--- src/rtl/instr_fetch_unit_pkg.sv ---
// Shared definitions for the fetch front end: constants, FSM states, FIFO entry layout.
// Latency: n/a (types and helpers only).
// Backpressure: n/a.
package instr_fetch_unit_pkg;

  localparam logic [31:0] NOP_INSTR    = 32'h0000_0000;
  localparam logic [31:0] RESET_PC_DEF = 32'h0000_0000;
  localparam int          DEPTH_DEF    = 4;

  // At most one memory request is ever outstanding; DROP means the request
  // still on the bus belongs to a path that a redirect has already abandoned.
  typedef enum logic [1:0] {
    ST_IDLE = 2'd0,
    ST_WAIT = 2'd1,
    ST_DROP = 2'd2
  } fetch_state_e;

  // One prefetched word together with the address it was fetched from.
  typedef struct packed {
    logic [31:0] pc;
    logic [31:0] instr;
  } fetch_entry_t;

  // Fetch addresses are always word aligned; the low two bits are discarded.
  function automatic logic [31:0] word_align(input logic [31:0] a);
    return a & ~32'h0000_0003;
  endfunction

endpackage

--- src/rtl/instr_fetch_unit_if.sv ---
// Bundle of the fetch unit's memory handshake, hazard/redirect inputs and F/D outputs.
// Latency: n/a (wiring only).
// Backpressure: imem_req holds until imem_ack; stallD holds the head word.
interface instr_fetch_unit_if;
  import instr_fetch_unit_pkg::*;

  logic        imem_req;
  logic [31:0] imem_addr;
  logic        imem_ack;
  logic [31:0] imem_rdata;
  logic        stallD;
  logic        redirect;
  logic [31:0] redirect_addr;
  logic        validF;
  logic [31:0] instrF;
  logic [31:0] pcF;

  // master: the fetch unit itself
  modport master (
    output imem_req, imem_addr, validF, instrF, pcF,
    input  imem_ack, imem_rdata, stallD, redirect, redirect_addr
  );

  // slave: instruction memory plus the decode/hazard side
  modport slave (
    input  imem_req, imem_addr, validF, instrF, pcF,
    output imem_ack, imem_rdata, stallD, redirect, redirect_addr
  );

endinterface

--- src/rtl/instr_fetch_unit_fetch_fifo.sv ---
// Prefetch FIFO of {pc, instr} entries with push/pop/flush; head is visible combinationally.
// Latency: a pushed word is at the head the cycle after the push edge when the FIFO was empty.
// Backpressure: pop ignored when empty, push ignored when full unless a pop frees a slot; flush wins.
// Ports: clk, rst_n, push_i, pop_i, flush_i, wdata_i -> head_o, count_o, full_o, empty_o.
module fetch_fifo
  import instr_fetch_unit_pkg::*;
#(
  parameter  int DEPTH = DEPTH_DEF,
  localparam int PW    = $clog2(DEPTH),
  localparam int CW    = PW + 1
) (
  input  logic          clk,
  input  logic          rst_n,
  input  logic          push_i,
  input  logic          pop_i,
  input  logic          flush_i,
  input  fetch_entry_t  wdata_i,
  output fetch_entry_t  head_o,
  output logic [CW-1:0] count_o,
  output logic          full_o,
  output logic          empty_o
);

  fetch_entry_t  mem_q [DEPTH];
  logic [PW-1:0] rd_ptr_q, rd_ptr_d;
  logic [PW-1:0] wr_ptr_q, wr_ptr_d;
  logic [CW-1:0] count_q,  count_d;
  logic          do_push, do_pop;

  assign empty_o = (count_q == '0);
  assign full_o  = (count_q == CW'(DEPTH));
  assign count_o = count_q;
  assign head_o  = mem_q[rd_ptr_q];

  assign do_pop  = pop_i && !empty_o;
  assign do_push = push_i && (!full_o || do_pop);

  always_comb begin
    rd_ptr_d = rd_ptr_q;
    wr_ptr_d = wr_ptr_q;
    count_d  = count_q;
    if (flush_i) begin
      rd_ptr_d = '0;
      wr_ptr_d = '0;
      count_d  = '0;
    end else begin
      // DEPTH is a power of two, so the pointers wrap by plain overflow.
      if (do_push) wr_ptr_d = wr_ptr_q + PW'(1);
      if (do_pop)  rd_ptr_d = rd_ptr_q + PW'(1);
      case ({do_push, do_pop})
        2'b10:   count_d = count_q + CW'(1);
        2'b01:   count_d = count_q - CW'(1);
        default: count_d = count_q;
      endcase
    end
  end

  always_ff @(posedge clk or negedge rst_n) begin
    if (!rst_n) begin
      rd_ptr_q <= '0;
      wr_ptr_q <= '0;
      count_q  <= '0;
    end else begin
      rd_ptr_q <= rd_ptr_d;
      wr_ptr_q <= wr_ptr_d;
      count_q  <= count_d;
    end
  end

  // Storage needs no reset: the head is only trusted while count is nonzero.
  always_ff @(posedge clk) begin
    if (do_push && !flush_i) mem_q[wr_ptr_q] <= wdata_i;
  end

endmodule

--- src/rtl/instr_fetch_unit.sv ---
// Fetch front end: PC generation, single-outstanding imem req/ack, prefetch FIFO, redirect flush.
// Latency: request rises the edge after IDLE; a word acked on edge N is at the head after edge N.
// Backpressure: no new request while the FIFO is full; stallD holds the head; redirect flushes all.
// Ports: clk, Reset (async active-low), bus (master modport: imem req/ack, stallD, redirect, F outputs).
module instr_fetch_unit
  import instr_fetch_unit_pkg::*;
#(
  parameter int          DEPTH    = DEPTH_DEF,
  parameter logic [31:0] RESET_PC = RESET_PC_DEF
) (
  input  logic                  clk,
  input  logic                  Reset,
  instr_fetch_unit_if.master    bus
);

  localparam int            CW      = $clog2(DEPTH) + 1;
  localparam logic [CW-1:0] DEPTH_C = CW'(DEPTH);

  fetch_state_e  state_q, state_d;
  logic [31:0]   fetch_pc_q, fetch_pc_d;
  logic [31:0]   addr_q, addr_d;

  logic          fifo_push, fifo_pop, fifo_flush;
  logic          fifo_full, fifo_empty;
  logic [CW-1:0] fifo_count;
  fetch_entry_t  fifo_wdata, fifo_head;

  // Redirect outranks everything on its edge: it flushes, blocks the pop
  // and suppresses the push of any word returning on that same edge.
  assign fifo_flush = bus.redirect;
  assign fifo_pop   = !fifo_empty && !bus.stallD && !bus.redirect;

  // In WAIT fetch_pc still equals the address on the bus, so it tags the word.
  assign fifo_wdata = '{pc: fetch_pc_q, instr: bus.imem_rdata};

  always_comb begin
    state_d    = state_q;
    fetch_pc_d = fetch_pc_q;
    addr_d     = addr_q;
    fifo_push  = 1'b0;
    case (state_q)
      ST_IDLE: begin
        if (!bus.redirect && (fifo_count < DEPTH_C)) begin
          state_d = ST_WAIT;
          addr_d  = fetch_pc_q;
        end
      end
      ST_WAIT: begin
        if (bus.imem_ack) begin
          state_d = ST_IDLE;
          if (!bus.redirect) begin
            fifo_push  = 1'b1;
            fetch_pc_d = fetch_pc_q + 32'd4;
          end
        end else if (bus.redirect) begin
          state_d = ST_DROP;
        end
      end
      ST_DROP: begin
        if (bus.imem_ack) state_d = ST_IDLE;
      end
      default: state_d = ST_IDLE;
    endcase
    if (bus.redirect) fetch_pc_d = word_align(bus.redirect_addr);
  end

  always_ff @(posedge clk or negedge Reset) begin
    if (!Reset) begin
      state_q    <= ST_IDLE;
      fetch_pc_q <= RESET_PC;
      addr_q     <= RESET_PC;
    end else begin
      state_q    <= state_d;
      fetch_pc_q <= fetch_pc_d;
      addr_q     <= addr_d;
    end
  end

  fetch_fifo #(.DEPTH(DEPTH)) u_fifo (
    .clk     (clk),
    .rst_n   (Reset),
    .push_i  (fifo_push),
    .pop_i   (fifo_pop),
    .flush_i (fifo_flush),
    .wdata_i (fifo_wdata),
    .head_o  (fifo_head),
    .count_o (fifo_count),
    .full_o  (fifo_full),
    .empty_o (fifo_empty)
  );

  // Requests are gated on free space and only one is in flight, so the
  // returning word always has a slot.
  assert property (@(posedge clk) disable iff (!Reset) !(fifo_push && fifo_full && !fifo_pop));

  assign bus.imem_req  = (state_q != ST_IDLE);
  assign bus.imem_addr = addr_q;
  assign bus.validF    = !fifo_empty;
  assign bus.instrF    = fifo_empty ? NOP_INSTR : fifo_head.instr;
  assign bus.pcF       = fifo_empty ? 32'h0     : fifo_head.pc;

endmodule

--- src/flat_wrapper.sv ---
// flat-port wrapper written by rule: the top's interface ports become plain ports
module instr_fetch_unit_flat import instr_fetch_unit_pkg::*;
#(
  parameter int          DEPTH    = DEPTH_DEF,
  parameter logic [31:0] RESET_PC = RESET_PC_DEF
)
  (clk, Reset, bus_imem_req, bus_imem_addr, bus_validF, bus_instrF, bus_pcF, bus_imem_ack, bus_imem_rdata, bus_stallD, bus_redirect, bus_redirect_addr);
  instr_fetch_unit_if bus_i ();
  input  logic clk;
  input  logic Reset;
  output wire logic [$bits(bus_i.imem_req)-1:0] bus_imem_req;
  output wire logic [$bits(bus_i.imem_addr)-1:0] bus_imem_addr;
  output wire logic [$bits(bus_i.validF)-1:0] bus_validF;
  output wire logic [$bits(bus_i.instrF)-1:0] bus_instrF;
  output wire logic [$bits(bus_i.pcF)-1:0] bus_pcF;
  input wire logic [$bits(bus_i.imem_ack)-1:0] bus_imem_ack;
  input wire logic [$bits(bus_i.imem_rdata)-1:0] bus_imem_rdata;
  input wire logic [$bits(bus_i.stallD)-1:0] bus_stallD;
  input wire logic [$bits(bus_i.redirect)-1:0] bus_redirect;
  input wire logic [$bits(bus_i.redirect_addr)-1:0] bus_redirect_addr;
  assign bus_imem_req = bus_i.imem_req;
  assign bus_imem_addr = bus_i.imem_addr;
  assign bus_validF = bus_i.validF;
  assign bus_instrF = bus_i.instrF;
  assign bus_pcF = bus_i.pcF;
  assign bus_i.imem_ack = bus_imem_ack;
  assign bus_i.imem_rdata = bus_imem_rdata;
  assign bus_i.stallD = bus_stallD;
  assign bus_i.redirect = bus_redirect;
  assign bus_i.redirect_addr = bus_redirect_addr;
  instr_fetch_unit #(.DEPTH(DEPTH), .RESET_PC(RESET_PC)) u_core (.clk(clk), .Reset(Reset), .bus(bus_i));
endmodule
--- config.mk ---
export PLATFORM = ihp-sg13g2
export DESIGN_NAME = instr_fetch_unit_flat
export DESIGN_NICKNAME = d
export VERILOG_FILES = /design/src/rtl/instr_fetch_unit_pkg.sv /design/src/rtl/instr_fetch_unit_if.sv /design/src/rtl/instr_fetch_unit_fetch_fifo.sv /design/src/rtl/instr_fetch_unit.sv /design/src/flat_wrapper.sv
export SDC_FILE = /design/constraint.sdc
export NUM_CORES = 1
export LEC_CHECK = 0
export CORE_MARGIN = 22
export CORE_UTILIZATION = 31
export CTS_BUF_LIST = sg13g2_buf_16
export CTS_CLUSTER_DIAMETER = 50
export CTS_CLUSTER_SIZE = 4
export DETAILED_ROUTE_END_ITERATION = 10
export DONT_BUFFER_PORTS = 1
export MAX_ROUTING_LAYER = Metal4
export PLACE_DENSITY = 0.43
export SLEW_MARGIN = 20
export SYNTH_ARGS = -nofsm -noshare
export SYNTH_HDL_FRONTEND = slang
export SYNTH_SLANG_ARGS = --single-unit
--- constraint.sdc ---
create_clock -name clk -period 3.8 [get_ports clk]
set_clock_uncertainty 0.15 [all_clocks]
set_input_delay 0.76 -clock clk [delete_from_list [all_inputs] [get_ports clk]]
set_output_delay 0.76 -clock clk [all_outputs]
set_load 0.05 [all_outputs]
--- ihp-sg13g2_excerpts/config.mk ---
# Some lines of ihp-sg13g2/config.mk
# A value set with ?= is a default, which the design's own settings replace.
export DONT_USE_CELLS += \
sg13g2_lgcp_1 \
sg13g2_sighold \
sg13g2_slgcp_1 \
sg13g2_dfrbp_2
export IO_PLACER_V ?= Metal2
export IO_PLACER_H ?= Metal3
export MIN_ROUTING_LAYER    ?= Metal2
export MAX_ROUTING_LAYER    ?= Metal5
--- ihp-sg13g2_excerpts/tech.lef ---
# Some lines of ihp-sg13g2/lef/sg13g2_tech.lef
LAYER Metal2
  TYPE ROUTING ;
  DIRECTION VERTICAL ;
  PITCH 0.48 ;
  WIDTH 0.20 ;
END Metal2
LAYER Metal3
  TYPE ROUTING ;
  DIRECTION HORIZONTAL ;
  PITCH 0.42 ;
  WIDTH 0.20 ;
END Metal3
LAYER Metal4
  TYPE ROUTING ;
  DIRECTION VERTICAL ;
  PITCH 0.48 ;
  WIDTH 0.20 ;
END Metal4
LAYER Metal5
  TYPE ROUTING ;
  DIRECTION HORIZONTAL ;
  PITCH 0.42 ;
  WIDTH 0.20 ;
END Metal5
# Some lines of ihp-sg13g2/lef/sg13g2_stdcell.lef
SITE CoreSite
  CLASS CORE ;
  SIZE 0.48 BY 3.78 ;
END CoreSite
--- ihp-sg13g2_excerpts/setRC.tcl ---
# Some lines of ihp-sg13g2/setRC.tcl
# Resistance in kohm and capacitance in pF, per um of wire. Final timing uses extracted values instead.
set_layer_rc -layer Metal2 -resistance 2.53519E-03 -capacitance 1.69121E-04
set_layer_rc -layer Metal3 -resistance 1.54329E-03 -capacitance 1.82832E-04
set_layer_rc -layer Metal4 -resistance 6.31424E-04 -capacitance 1.66454E-04
set_layer_rc -layer Metal5 -resistance 6.84051E-04 -capacitance 8.57431E-05
set_wire_rc -signal -resistance 2.07259E-03 -capacitance 1.73072E-04
set_wire_rc -clock -resistance 2.48603E-03 -capacitance 1.44812E-04
--- ihp-sg13g2_excerpts/cells.lib ---
/* Parts of the Liberty data used for synthesis and timing (excerpt, values as in the source). It
   holds, for a selection of cell families, the type with the most instances after synthesis (run
   1). It also covers part of the worst setup path after layout (run 1). Delay tables are given for
   some arcs of that path. Everything else is left out. */
/* ihp-sg13g2/lib/sg13g2_stdcell_typ_1p20V_25C.lib */
library (sg13g2_stdcell_typ_1p20V_25C) {
  delay_model : table_lookup;
  capacitive_load_unit (1,pf);
  leakage_power_unit : "1pW";
  time_unit : "1ns";
  voltage_unit : "1V";
  input_threshold_pct_fall : 50;
  input_threshold_pct_rise : 50;
  nom_temperature : 25;
  nom_voltage : 1.2;
  output_threshold_pct_fall : 50;
  output_threshold_pct_rise : 50;
  slew_lower_threshold_pct_fall : 20;
  slew_lower_threshold_pct_rise : 20;
  slew_upper_threshold_pct_fall : 80;
  slew_upper_threshold_pct_rise : 80;
  operating_conditions (sg13g2_stdcell_typ_1p20V_25C) {
    process : 1;
    temperature : 25;
    voltage : 1.2;
  }
  lu_table_template (TIMING_DELAY_7x7ds1) {
    variable_1 : input_net_transition;
    variable_2 : total_output_net_capacitance;
  }
  cell (sg13g2_buf_1) {
    area : 7.2576;
    pin (X) {
      direction : "output";
      function : "A";
      timing () {
        related_pin : "A";
        timing_sense : positive_unate;
        timing_type : combinational;
        cell_rise (TIMING_DELAY_7x7ds1) {
          index_1 ("0.0186, 0.0966, 0.174, 0.3294, 0.6408, 1.263, 2.5074");
          index_2 ("0.001, 0.0234, 0.039, 0.0648, 0.108, 0.18, 0.3");
          values ( \
            "0.0497009, 0.115315, 0.158891, 0.230819, 0.350969, 0.551218, 0.884669", \
            "0.0829743, 0.149228, 0.192875, 0.26469, 0.385024, 0.585176, 0.91895", \
            "0.103788, 0.170779, 0.214343, 0.286279, 0.406452, 0.606907, 0.940268", \
            "0.132908, 0.202704, 0.246186, 0.317797, 0.437829, 0.63809, 0.971759", \
            "0.172056, 0.249008, 0.292117, 0.363637, 0.483223, 0.683356, 1.01661", \
            "0.224761, 0.315172, 0.358203, 0.429152, 0.5489, 0.747993, 1.08054", \
            "0.295565, 0.406667, 0.45348, 0.525325, 0.64542, 0.845755, 1.1786" \
          );
        }
      }
    }
    pin (A) {
      direction : "input";
      capacitance : 0.00226339;
    }
  }
  cell (sg13g2_dfrbpq_1) {
    area : 48.9888;
    cell_leakage_power : 510.516;
    pin (Q) {
      direction : "output";
      function : "IQ";
      timing () {
        related_pin : "CLK";
        timing_sense : non_unate;
        timing_type : rising_edge;
        cell_rise (TIMING_DELAY_7x7ds1) {
          index_1 ("0.0186, 0.0966, 0.174, 0.3294, 0.6408, 1.263, 2.5074");
          index_2 ("0.001, 0.0234, 0.039, 0.0648, 0.108, 0.18, 0.3");
          values ( \
            "0.156312, 0.221556, 0.264872, 0.336742, 0.456284, 0.655461, 0.98727", \
            "0.193883, 0.259702, 0.303134, 0.374646, 0.494267, 0.693571, 1.02603", \
            "0.219552, 0.28525, 0.328671, 0.400172, 0.519756, 0.718981, 1.05283", \
            "0.258003, 0.323679, 0.367198, 0.438686, 0.558207, 0.75734, 1.0894", \
            "0.313349, 0.378983, 0.422406, 0.494019, 0.613563, 0.812697, 1.14462", \
            "0.389671, 0.455303, 0.498808, 0.570266, 0.689911, 0.889149, 1.22102", \
            "0.492522, 0.55849, 0.601935, 0.673454, 0.793027, 0.992345, 1.32417" \
          );
        }
      }
    }
    pin (CLK) {
      direction : "input";
      capacitance : 0.00276968;
    }
    pin (D) {
      direction : "input";
      capacitance : 0.00141962;
    }
    pin (RESET_B) {
      direction : "input";
      capacitance : 0.00508666;
    }
    ff (IQ,IQN) {
      clear : "RESET_B'";
      clocked_on : "CLK";
      next_state : "D";
    }
  }
  cell (sg13g2_mux2_1) {
    area : 18.144;
    cell_leakage_power : 246.339;
    pin (X) {
      direction : "output";
      function : "(!S*A0)+(S*A1)";
    }
    pin (A0) {
      direction : "input";
      capacitance : 0.00278055;
    }
    pin (A1) {
      direction : "input";
      capacitance : 0.00288461;
    }
    pin (S) {
      direction : "input";
      capacitance : 0.00505031;
    }
  }
  cell (sg13g2_nor2b_1) {
    area : 9.072;
    cell_leakage_power : 130.258;
    pin (Y) {
      direction : "output";
      function : "!(A+!B_N)";
    }
    pin (A) {
      direction : "input";
      capacitance : 0.00292348;
    }
    pin (B_N) {
      direction : "input";
      capacitance : 0.00226593;
    }
  }
}
# Use of the excerpt's cells after synthesis (run 1)

Cells by type:

| cell             | number | area of all instances (µm²) |
|---|---|---|
| dfrbpq_1         | 317    | 15529.4 |
| mux2_1           | 280    | 5080.3 |
| nor2b_1          | 67     | 607.8 |
| buf_1            | 40     | 290.3 |
| other types (34) | 338    | 5822.3 |
| all cells        | 1042   | 27330.2 |

# Slew, load and delay along the final worst setup path (run 1)

Loads are pin plus wire capacitance. Wire resistance can move a delay away from a plain table lookup.

Path type: register to output
Clock arrival at the launching flip-flop: 0.3288 ns

Arc by arc:

| cell     | pins     | edges        | wire delay to the input (ns) | input slew (ns) | output load (pF) | arc delay (ns) | arrival at the output (ns) |
|---|---|---|---|---|---|---|---|
| dfrbpq_1 | CLK -> Q | rise -> rise | 0.0000                       | 0.0198          | 0.0692           | 0.3474         | 0.6762 |
| buf_1    | A -> X   | rise -> rise | 0.0010                       | 0.2838          | 0.0539           | 0.2765         | 0.9537 |
| buf_1    | A -> X   | rise -> rise | 0.0024                       | 0.2249          | 0.0820           | 0.3430         | 1.2992 |
| mux4_1   | S0 -> X  | rise -> rise | 0.0013                       | 0.3369          | 0.0076           | 0.2582         | 1.5586 |
| nor2b_1  | B_N -> Y | rise -> rise | 0.0001                       | 0.0574          | 0.0559           | 0.4062         | 1.9649 |

Data arrival time: 1.9662 ns
Data required time: 2.8900 ns
Setup slack: 0.9238 ns

==> results of run 1 <==
## cell usage in the layout, fill, tap and decap left out, drive strengths merged, types with 4 or more instances in the layout
cell	n
dfrbpq	317
nor4	16
nor2b	67
inv	35
xor2	13
mux2	280
xnor2	20
tielo	4
a21oi	5
tiehi	248
nand4	8
buf	209
mux4	62
nand2	44
nand3	9
and2	7
nor2	11
nor3	10
o21ai	36
## stage by stage
step           utilization  cell area (µm²)  hold slack [ns]  std cells  worst slack, ns
4_1_cts              0.383            33500            0.148       1417            0.785
6_report             0.383            33500            0.153       1417            0.924
3_5_place_dp         0.323            28200            0.141       1278            0.785
5_1_grt              0.383            33500            0.170       1417            0.693
3_3_place_gp         0.323            28200            0.138       1278            0.770
2_1_floorplan            -            29100            0.114       1292             1.79
## sequential cells by signal (all words and copies together) (netlist names)
| signal | flops |
|---|---|
| u_core.bus.imem_addr | 30 |
| u_core.fetch_pc_q | 30 |
| u_core.state_q | 2 |
| u_core.u_fifo.mem_q | 248 |
| u_core.u_fifo.wr_ptr_q | 2 |
| u_core.u_fifo.count_o | 3 |
| u_core.u_fifo.rd_ptr_q | 2 |
## final cells by class
type / instances / area (µm²) / area share
clock buffer: 113 / 5130 / 0.153
clock inverter: 26 / 158 / 0.00471
inverter: 9 / 49.0 / 0.00146
multi-input combinational: 604 / 10100 / 0.301
sequential: 317 / 15500 / 0.463
tie: 252 / 1830 / 0.0546
timing repair buffer: 96 / 749 / 0.0224
## worst reg2reg max path, delay by kind of cell (launching register included)
family | cells | stage delay [ns]
muxes | 1 | 0.23
AOI/OAI and AO/OA | 1 | 0.25
and+or+nand+nor | 2 | 0.79
DFF | 1 | 0.22
buffers and inverters | 2 | 0.60
## worst max path at each step
| stage | cells after the start | to | startpoint |
|---|---|---|---|
| detailed placement | 6 | u_core.u_fifo.mem_q[0][8]$_DFFE_PP_ | bus_imem_ack |
| floorplan | 4 | bus_instrF[20] | u_core.u_fifo.rd_ptr_q[0]$_DFFE_PN0P_ |
| finish | 4 | bus_instrF[31] | u_core.u_fifo.rd_ptr_q[0]$_DFFE_PN0P_ |
| global route | 4 | bus_instrF[18] | u_core.u_fifo.rd_ptr_q[0]$_DFFE_PN0P_ |
| global placement | 6 | u_core.u_fifo.mem_q[0][16]$_DFFE_PP_ | bus_imem_ack |
| CTS | 4 | bus_instrF[18] | u_core.u_fifo.rd_ptr_q[0]$_DFFE_PN0P_ |
## kinds of logic after synthesis
family,Yosys count,synth area share
AND/OR/NAND/NOR,184,0.0633
multiplexers,342,0.272
other,2,0.000531
buffers and inverters,119,0.0627
flip-flops,317,0.568
XOR/XNOR,33,0.0175
AO/OA/AOI/OAI,45,0.0154
## per-layer routing
metal,share of wire,wire length [µm]
Metal2,0.52,27900
Metal3,0.47,25100
Metal4,0.0051,270
Metal5,0,0
## where the power goes
part | total, W | switching [W] | internal [W]
combinational | 0.000952 | 0.000380 | 0.000572
sequential | 0.00556 | 0.000336 | 0.00522
clock | 0.00583 | 0.00151 | 0.00432
total | 0.0123 | 0.00222 | 0.0101
==> results.py, run 1 <==
metrics = {
    "status": {
        "outcome": "finished with violations",
        "violations": "fanout limit",
    },
    "clocking": {
        "cts_tree": "built",
        "htree_levels": 4,
        "cts_setup_buffers": 0,
        "clk_latency_ns": 0.34,
        "cts_buffers": 105,
        "clockBufferDepth": 3,
        "holdBufCountCts": 0,
        "post_cts_resized": 0,
        "cts_sinks": 317,
        "cts_root_buffer": "buf_16",
        "path_clk_slew_ns": 0.02,
    },
    "floorplan": {
        "die_area_um2": 116000,
        "die_h_um": 341,
        "tapCellCount": 0,
        "dieWidth_um": 341,
        "fp-row-count": 78,
        "num_io_pins": 167,
        "core_area_um2": 87500,
        "initial_core_util": 0.312,
    },
    "synthesis": {
        "synth_top_flop_cell": "dfrbpq_1",
        "synth_area_um2": 27300,
        "yosysTopAreaCellShare": 0.568,
        "ys_types": 38,
        "yosysTopAreaCell": "dfrbpq_1",
        "avgSynthCellArea_um2": 26.2,
        "synth_area_leaders": "dfrbpq_1 57%, mux2_1 19%, mux4_1 8.6%, buf_8 2.3%, nor2b_1 2.2%",
        "synth_sequential_area_ratio": 0.568,
        "synthCells": 1042,
        "yosysMostFrequentCell": "dfrbpq_1",
        "ys_ff_latch": 317,
        "ys.warnings.count": 1,
        "synth_commonest_cells": "317 x dfrbpq_1, 280 x mux2_1, 67 x nor2b_1",
    },
    "critical_path": {
        "cpPeakStageDelay_ns": 0.41,
        "r2r_cells": 6,
        "arrival_ns": 1.97,
        "start_kind": "flip-flop",
        "crit_chain": "buf_1, buf_1, mux4_1, nor2b_1",
        "crit_fanout": 7,
        "critPathMostFrequentCell": "buf_1",
        "critical-path-top-delay-family": "buffers and inverters",
        "cpMaxStageDelayCell": "nor2b_1",
        "rrSetupSlack_ns": 1.46,
        "r2r_start": "u_core.state_q[0]$_DFFE_PN0P_",
        "cp.buffers_inverters": 2,
        "required_ns": 2.89,
        "r2r_end": "u_core.u_fifo.mem_q[0][63]$_DFFE_PP_",
        "cp-end-kind": "output pin",
        "path_class": "flip-flop to output pin",
    },
    "detailed_routing": {
        "dr.pass1.iters": 4,
        "wl_per_cell_um": 37.6,
        "drt_iter0_markers": 329,
        "routed_via_density": 5.89,
        "ant_nets": 0,
        "drc_errors": 0,
        "routed_wl_um": 53300,
        "vias": 8346,
    },
    "timing": {
        "hold_viol_final": 0,
        "clock.fmax_mhz": 348,
        "setup_viol": 0,
        "tns_ns": 0,
        "slew_viol_final": 0,
        "slew_headroom": 0.689,
        "worst_pin_slew_ns": 0.780,
        "period_minus_slack_ns": 2.88,
        "finalCritPeriodShare": 0.757,
        "rsz0062_at_grt": "no",
        "fanout_violations": 1,
    },
    "global_route": {
        "grt-busiest-layer": "Metal2",
        "use_metal2": 0.145,
        "grt_pass1_wl_um": 78800,
        "grt_use_total": 0.0852,
        "grt_use_metal3": 0.106,
        "grt_remaining_overflow": 0,
        "gr-usage-metal4": 0,
        "antenna_found_initial": 0,
        "grt_max_degree": 75,
        "grt_pass1_vias": 9616,
    },
    "power_and_ir_drop": {
        "total_power_w": 0.0123,
        "powerDensity_nw_per_um2": 368,
        "ir_drop_v": 0.00463,
        "p_leak_nw": 3640,
    },
    "placement": {
        "io_buffers": 0,
        "place_congestion": 0.625,
        "place_hpwl_um": 38200,
    },
    "cells_and_area": {
        "drive_gt1_frac": 0.102,
        "layout.nets": 1454,
        "area_growth_pct": 22.6,
        "n_antenna_cell": 0,
        "n_fill_cell": 5159,
    },
    "hold_path": {
        "hp-start": "u_core.state_q[1]$_DFFE_PN0P_",
        "hold_path_class": "flip-flop to flip-flop",
        "hold_end": "u_core.state_q[0]$_DFFE_PN0P_",
        "hold_path_depth": 1,
    },
    "job": {
        "maxCapViolations": 0,
    },
}
Power figures use the tool's default switching activity.
==> run 2: changes to the inputs <==
--- a/config.mk
+++ b/config.mk
@@ -5,6 +5,7 @@
 export SDC_FILE = /design/constraint.sdc
 export NUM_CORES = 1
 export LEC_CHECK = 0
+export ABC_AREA = 1
 export CORE_MARGIN = 22
 export CORE_UTILIZATION = 31
 export CTS_BUF_LIST = sg13g2_buf_16
==> constraint.sdc (replaced) <==
create_clock -name clk -period 2.7 [get_ports clk]
set_clock_uncertainty 0.15 [all_clocks]
set_input_delay 0.54 -clock clk [delete_from_list [all_inputs] [get_ports clk]]
set_output_delay 0.54 -clock clk [all_outputs]
set_load 0.05 [all_outputs]
==> results.py, run 2 <==
metrics = {
    "status": {
        "outcome": "finished with violations",
        "violations": "fanout limit",
    },
    "hold_path": {
        "hold_path_class": "input port to flip-flop",
    },
    "clocking": {
        "clk_latency_ns": 0.33,
        "path_clk_slew_ns": 0.02,
        "htree_levels": 4,
        "cts_buffers": 105,
        "clockBufferDepth": 3,
        "cts_setup_buffers": 0,
        "cts_sinks": 317,
        "holdBufCountCts": 0,
        "cts_tree": "built",
        "cts_root_buffer": "buf_16",
    },
    "timing": {
        "slew_viol_final": 0,
        "period_minus_slack_ns": 2.42,
        "slew_headroom": 0.866,
        "clock.fmax_mhz": 413,
        "fanout_violations": 1,
        "rsz0062_at_grt": "no",
        "hold_viol_final": 0,
        "tns_ns": 0,
        "finalCritPeriodShare": 0.896,
        "setup_viol": 0,
        "worst_pin_slew_ns": 0.336,
    },
    "cells_and_area": {
        "drive_gt1_frac": 0.101,
        "utilization": 0.418,
        "n_antenna_cell": 0,
        "largest_register_ffs": 248,
        "layout.nets": 2320,
        "layout_common_cells": "366 x nand2_1, 356 x o21ai_1, 317 x dfrbpq_1",
        "n_fill_cell": 5417,
        "final_area_um2": 36400,
        "top_register": "u_core.u_fifo.mem_q",
        "layout_commonest_cell": "nand2_1",
        "area_growth_pct": 34.1,
    },
    "critical_path": {
        "critical-path-top-delay-family": "buffers and inverters",
        "cp-end-kind": "output pin",
        "required_ns": 2.01,
        "start_kind": "flip-flop",
        "cpPeakStageDelay_ns": 0.21,
        "crit_fanout": 8,
        "cp.buffers_inverters": 5,
        "cpMaxStageDelayCell": "buf_1",
        "rrSetupSlack_ns": 0.39,
        "crit_chain": "buf_1, buf_2, buf_1, buf_2, nand2b_1, nand3_1, a21oi_1, buf_8",
        "path_class": "flip-flop to output pin",
        "arrival_ns": 1.73,
    },
    "floorplan": {
        "num_io_pins": 167,
        "initial_core_util": 0.311,
        "tapCellCount": 0,
        "core_area_um2": 87200,
        "fp-row-count": 78,
        "dieWidth_um": 340,
        "die_area_um2": 116000,
        "die_h_um": 340,
    },
    "detailed_routing": {
        "routed_via_density": 5.41,
        "drt_iter0_markers": 390,
        "vias": 12400,
        "dr_wl_metal4_um": 357,
        "top_layer": "Metal4",
        "wl_metal2_um": 29200,
        "routed_wl_um": 58300,
        "wl_metal3_um": 28800,
        "dr.pass1.iters": 4,
        "drc_errors": 0,
        "ant_nets": 0,
        "wl_per_cell_um": 25.5,
    },
    "synthesis": {
        "yosysTopAreaCell": "dfrbpq_1",
        "synthCells": 1753,
        "synth_commonest_cells": "366 x nand2_1, 356 x o21ai_1, 317 x dfrbpq_1",
        "avgSynthCellArea_um2": 15.5,
        "yosysTopAreaCellShare": 0.572,
        "ys_ff_latch": 317,
        "synth_area_um2": 27100,
        "synth_area_leaders": "dfrbpq_1 57%, o21ai_1 12%, nand2_1 9.8%, a21oi_1 4.5%, nand2b_1 4.2%",
        "ys_types": 21,
        "yosysMostFrequentCell": "nand2_1",
        "synth_top_flop_cell": "dfrbpq_1",
        "ys.warnings.count": 1,
        "synth_sequential_area_ratio": 0.572,
    },
    "power_and_ir_drop": {
        "p_leak_nw": 3420,
        "powerDensity_nw_per_um2": 596,
        "ir_drop_v": 0.0154,
    },
    "placement": {
        "place_hpwl_um": 43400,
        "place_congestion": 0.646,
        "place_area_um2": 31100,
        "io_buffers": 0,
    },
    "global_route": {
        "grt_use_total": 0.0927,
        "antenna_found_initial": 0,
        "grt_pass1_wl_um": 90300,
        "grt_pass1_vias": 13200,
        "grt_max_degree": 70,
        "grt_remaining_overflow": 0,
    },
    "job": {
        "maxCapViolations": 0,
    },
}
run 2: changes by cell type after synthesis, sizes merged, moves of 16 or more:
| cell | delta |
|---|---|
| nand3 | +99 |
| o21ai | +320 |
| mux4 | -62 |
| mux2 | -280 |
| a21oi | +131 |
| nor4 | -16 |
| nand2b | +123 |
| inv | +150 |
| nand2 | +325 |
| nor2b | -66 |
run 2: metal layers:
metal / vias to the layer above / GRT usage
Metal4: 0 / 0
Metal3: 61 / 0.122
Metal5: - / -
Metal2: 5501 / 0.148
Metal1: 6790 / -
run 2: cell families after synthesis:
kind of cell,synth area share
flops,0.572
compound gates,0.168
simple gates,0.191
xor+xnor,0.00267
other cells,0.000535
buf+inv,0.0652
run 2: where the power goes:
group          internal (W)  switching (W)  total, W
sequential          0.00785       0.000681   0.00853
clock               0.00608        0.00214   0.00822
combinational       0.00201        0.00293   0.00494
total                0.0159        0.00574    0.0217
run 2: stage by stage:
step | total power (W) | instances | worst slack [ns] | hold slack (ns)
final | 0.0217 | 2283 | 0.280 | 0.127
after global routing | 0.0226 | 2283 | 0.0537 | 0.102
after CTS | 0.0219 | 2283 | 0.0747 | 0.0946
after detailed placement | 0.0136 | 2144 | 0.233 | 0.129
after global placement | 0.0136 | 2142 | 0.357 | 0.125
after floorplan | 0.0113 | 2003 | 0.642 | 0.114
run 2: final timing paths:
kind                                                            start                                     to  depth (start not counted)
worst max-delay path            u_core.u_fifo.rd_ptr_q[0]$_DFFE_PN0P_                         bus_instrF[28]                          8
worst min-delay path                                     bus_redirect  u_core.u_fifo.wr_ptr_q[1]$_DFFE_PN0P_                          1
worst max register to register       u_core.fetch_pc_q[4]$_DFFE_PN0P_      u_core.fetch_pc_q[25]$_DFFE_PN0P_                         13
worst min register to register    u_core.u_fifo.mem_q[0][8]$_DFFE_PP_    u_core.u_fifo.mem_q[0][8]$_DFFE_PP_                          2
max in group asynchronous                                       Reset    u_core.bus.imem_addr[3]$_DFFE_PN0P_                          0
min in group asynchronous                                       Reset   u_core.bus.imem_addr[23]$_DFFE_PN0P_                          0
run 2: final cells by class:
cell class	count	area [µm²]	share of cell area
Clock buffer	113	5130	0.141
Multi-Input combinational cell	1151	9830	0.270
Clock inverter	26	158	0.00434
Tie cell	252	1830	0.0502
Inverter	159	871	0.0239
Sequential cell	317	15500	0.426
Timing Repair Buffer	265	3070	0.0842
run 2: timing repair:
item                       in CTS  in global routing
setup endpoints to repair      10                  1
cloned                          0                  0
resized for setup               2                  1
==> run 3: changes to the inputs <==
==> constraint.sdc (replaced) <==
create_clock -name clk -period 2.7 [get_ports clk]
set_clock_uncertainty 0.15 [all_clocks]
set_input_delay 0.54 -clock clk [delete_from_list [all_inputs] [get_ports clk]]
set_output_delay 0.54 -clock clk [all_outputs]
set_load 0.1 [all_outputs]
==> results.py, run 3 (synthesis gave the netlist of run 2 again) <==
metrics = {
    "status": {
        "outcome": "finished with violations",
        "violations": "fanout limit",
    },
    "clocking": {
        "path_clk_slew_ns": 0.02,
        "holdBufCountCts": 0,
        "cts_tree": "built",
        "cts_root_buffer": "buf_16",
        "clockBufferDepth": 3,
        "cts_buffers": 102,
        "htree_levels": 4,
        "cts_sinks": 317,
        "clk_latency_ns": 0.34,
    },
    "critical_path": {
        "r2r_start": "u_core.fetch_pc_q[4]$_DFFE_PN0P_",
        "cp-end-kind": "output pin",
        "endpoint": "bus_instrF[23]",
        "path_class": "flip-flop to output pin",
        "r2r_cells": 12,
        "startpoint": "u_core.u_fifo.rd_ptr_q[1]$_DFFE_PN0P_",
        "cpMaxStageDelayCell": "buf_1",
        "rrSetupSlack_ns": 0.38,
        "arrival_ns": 1.74,
        "crit_chain": "inv_1, buf_2, buf_1, buf_1, nand3_1, a21oi_1, buf_8",
        "start_kind": "flip-flop",
        "critPathMostFrequentCell": "buf_1",
        "cpPeakStageDelay_ns": 0.21,
        "crit_cells": 7,
        "r2r_end": "u_core.fetch_pc_q[27]$_DFFE_PN0P_",
        "crit_fanout": 8,
        "critical-path-top-delay-family": "buffers and inverters",
        "required_ns": 2.01,
        "cp.buffers_inverters": 5,
    },
    "detailed_routing": {
        "wl_per_cell_um": 25.5,
        "ant_nets": 0,
        "routed_via_density": 5.48,
        "drt_iter0_markers": 374,
        "vias": 12400,
        "drc_errors": 0,
        "routed_wl_um": 57900,
        "dr.pass1.iters": 6,
    },
    "timing": {
        "setup_viol": 0,
        "fanout_violations": 1,
        "slew_viol_final": 0,
        "clock.fmax_mhz": 411,
        "finalCritPeriodShare": 0.902,
        "worst_pin_slew_ns": 0.469,
        "slew_headroom": 0.813,
        "period_minus_slack_ns": 2.43,
        "rsz0062_at_grt": "no",
        "tns_ns": 0,
        "hold_viol_final": 0,
    },
    "floorplan": {
        "initial_core_util": 0.311,
        "die_h_um": 340,
        "core_area_um2": 87200,
        "die_area_um2": 116000,
        "fp-row-count": 78,
        "dieWidth_um": 340,
        "tapCellCount": 0,
        "num_io_pins": 167,
    },
    "power_and_ir_drop": {
        "p_seq_frac": 0.387,
        "p_leak_nw": 3430,
        "ir_drop_v": 0.0105,
        "pwr-share-comb": 0.257,
        "switchingPower_w": 0.00704,
        "powerDensity_nw_per_um2": 634,
        "sw_frac_of_total": 0.307,
        "cellInternalPower_w": 0.0159,
        "clockPowerShare": 0.356,
    },
    "cells_and_area": {
        "fin_cells": 2268,
        "layout_common_cells": "366 x nand2_1, 356 x o21ai_1, 317 x dfrbpq_1",
        "area_growth_pct": 33.5,
        "layout_commonest_cell": "nand2_1",
        "layout.nets": 2308,
        "n_antenna_cell": 0,
        "largest_register_ffs": 248,
        "drive_gt1_frac": 0.0926,
        "top_register": "u_core.u_fifo.mem_q",
    },
    "placement": {
        "place_inst": 2135,
        "io_buffers": 0,
        "place_congestion": 0.648,
        "place_hpwl_um": 43200,
    },
    "global_route": {
        "grt_use_total": 0.0920,
        "grt_use_metal3": 0.122,
        "grt_remaining_overflow": 0,
        "antenna_found_initial": 0,
        "grt-busiest-layer": "Metal2",
        "grt_pass1_vias": 13100,
        "gr-usage-metal4": 0,
        "grt_max_degree": 70,
        "grt_pass1_wl_um": 89100,
        "use_metal2": 0.146,
    },
    "hold_path": {
        "hold_path_class": "input port to flip-flop",
        "hold_path_depth": 1,
    },
    "job": {
        "maxCapViolations": 0,
    },
}
[run 3: power groups by stage]
stage	combinational, W	sequential (W)	clock, W
after floorplan	0.00387	0.00879	0
after global placement	0.00597	0.00893	0
after detailed placement	0.00600	0.00894	0
after CTS	0.00602	0.00890	0.00827
after global routing	0.00644	0.00898	0.00849
final	0.00591	0.00888	0.00817
[run 3: worst reg2reg max path: stages (launching register included)]
cell and delay, ns:
dfrbpq_1 0.20, inv_2 0.12, nor3_2 0.16, nand4_1 0.27
nor3_2 0.16, nand4_1 0.20, nor3_2 0.19, nand4_1 0.24
nor3_2 0.22, nand2_1 0.11, nand2_1 0.05, nand3_1 0.08
nand2_1 0.04
[run 3: worst min-delay path by stage]
stage,start,end,slack [ns]
after CTS,bus_redirect,u_core.u_fifo.wr_ptr_q[1]$_DFFE_PN0P_,0.05
after detailed placement,u_core.u_fifo.mem_q[1][42]$_DFFE_PP_,u_core.u_fifo.mem_q[1][42]$_DFFE_PP_,0.13
after global routing,bus_redirect,u_core.u_fifo.wr_ptr_q[1]$_DFFE_PN0P_,0.07
after global placement,u_core.u_fifo.mem_q[0][20]$_DFFE_PP_,u_core.u_fifo.mem_q[0][20]$_DFFE_PP_,0.12
after floorplan,u_core.u_fifo.rd_ptr_q[1]$_DFFE_PN0P_,u_core.u_fifo.rd_ptr_q[1]$_DFFE_PN0P_,0.11
final,bus_redirect,u_core.u_fifo.wr_ptr_q[1]$_DFFE_PN0P_,0.12
[run 3: through the flow]
stage                     total power [W]  area, µm²  setup slack, ns  hold slack (ns)  utilization
final                              0.0230      36200            0.266            0.121        0.416
after global routing               0.0239      36200          0.00123           0.0711        0.416
after CTS                          0.0232      36200           0.0225           0.0524        0.415
after detailed placement           0.0149      31000            0.301            0.128        0.355
after global placement             0.0149      31000            0.344            0.124        0.355
after floorplan                    0.0127      29000            0.516            0.114            -
[run 3: layout make-up]
class / count / area (µm²)
clock buffers: 113 / 5130
clock inverters: 20 / 114
fillers: 5412 / 51000
inverters: 159 / 873
multi-input cells: 1151 / 9830
flip-flops and latches: 317 / 15500
tie cells: 252 / 1830
repair buffers: 256 / 2920
[run 3: per-layer routing]
layer,vias to the layer above,wire (µm)
Metal5,-,0
Metal4,0,276
Metal3,82,28900
Metal2,5591,28800
Metal1,6758,-
[run 3: what timing repair did]
action                                  in CTS  in global routing
endpoints found under the setup margin       0                 42
gates resized for setup                      0                  2
setup buffers                                0                  0
endpoints found under the hold margin        0                  0
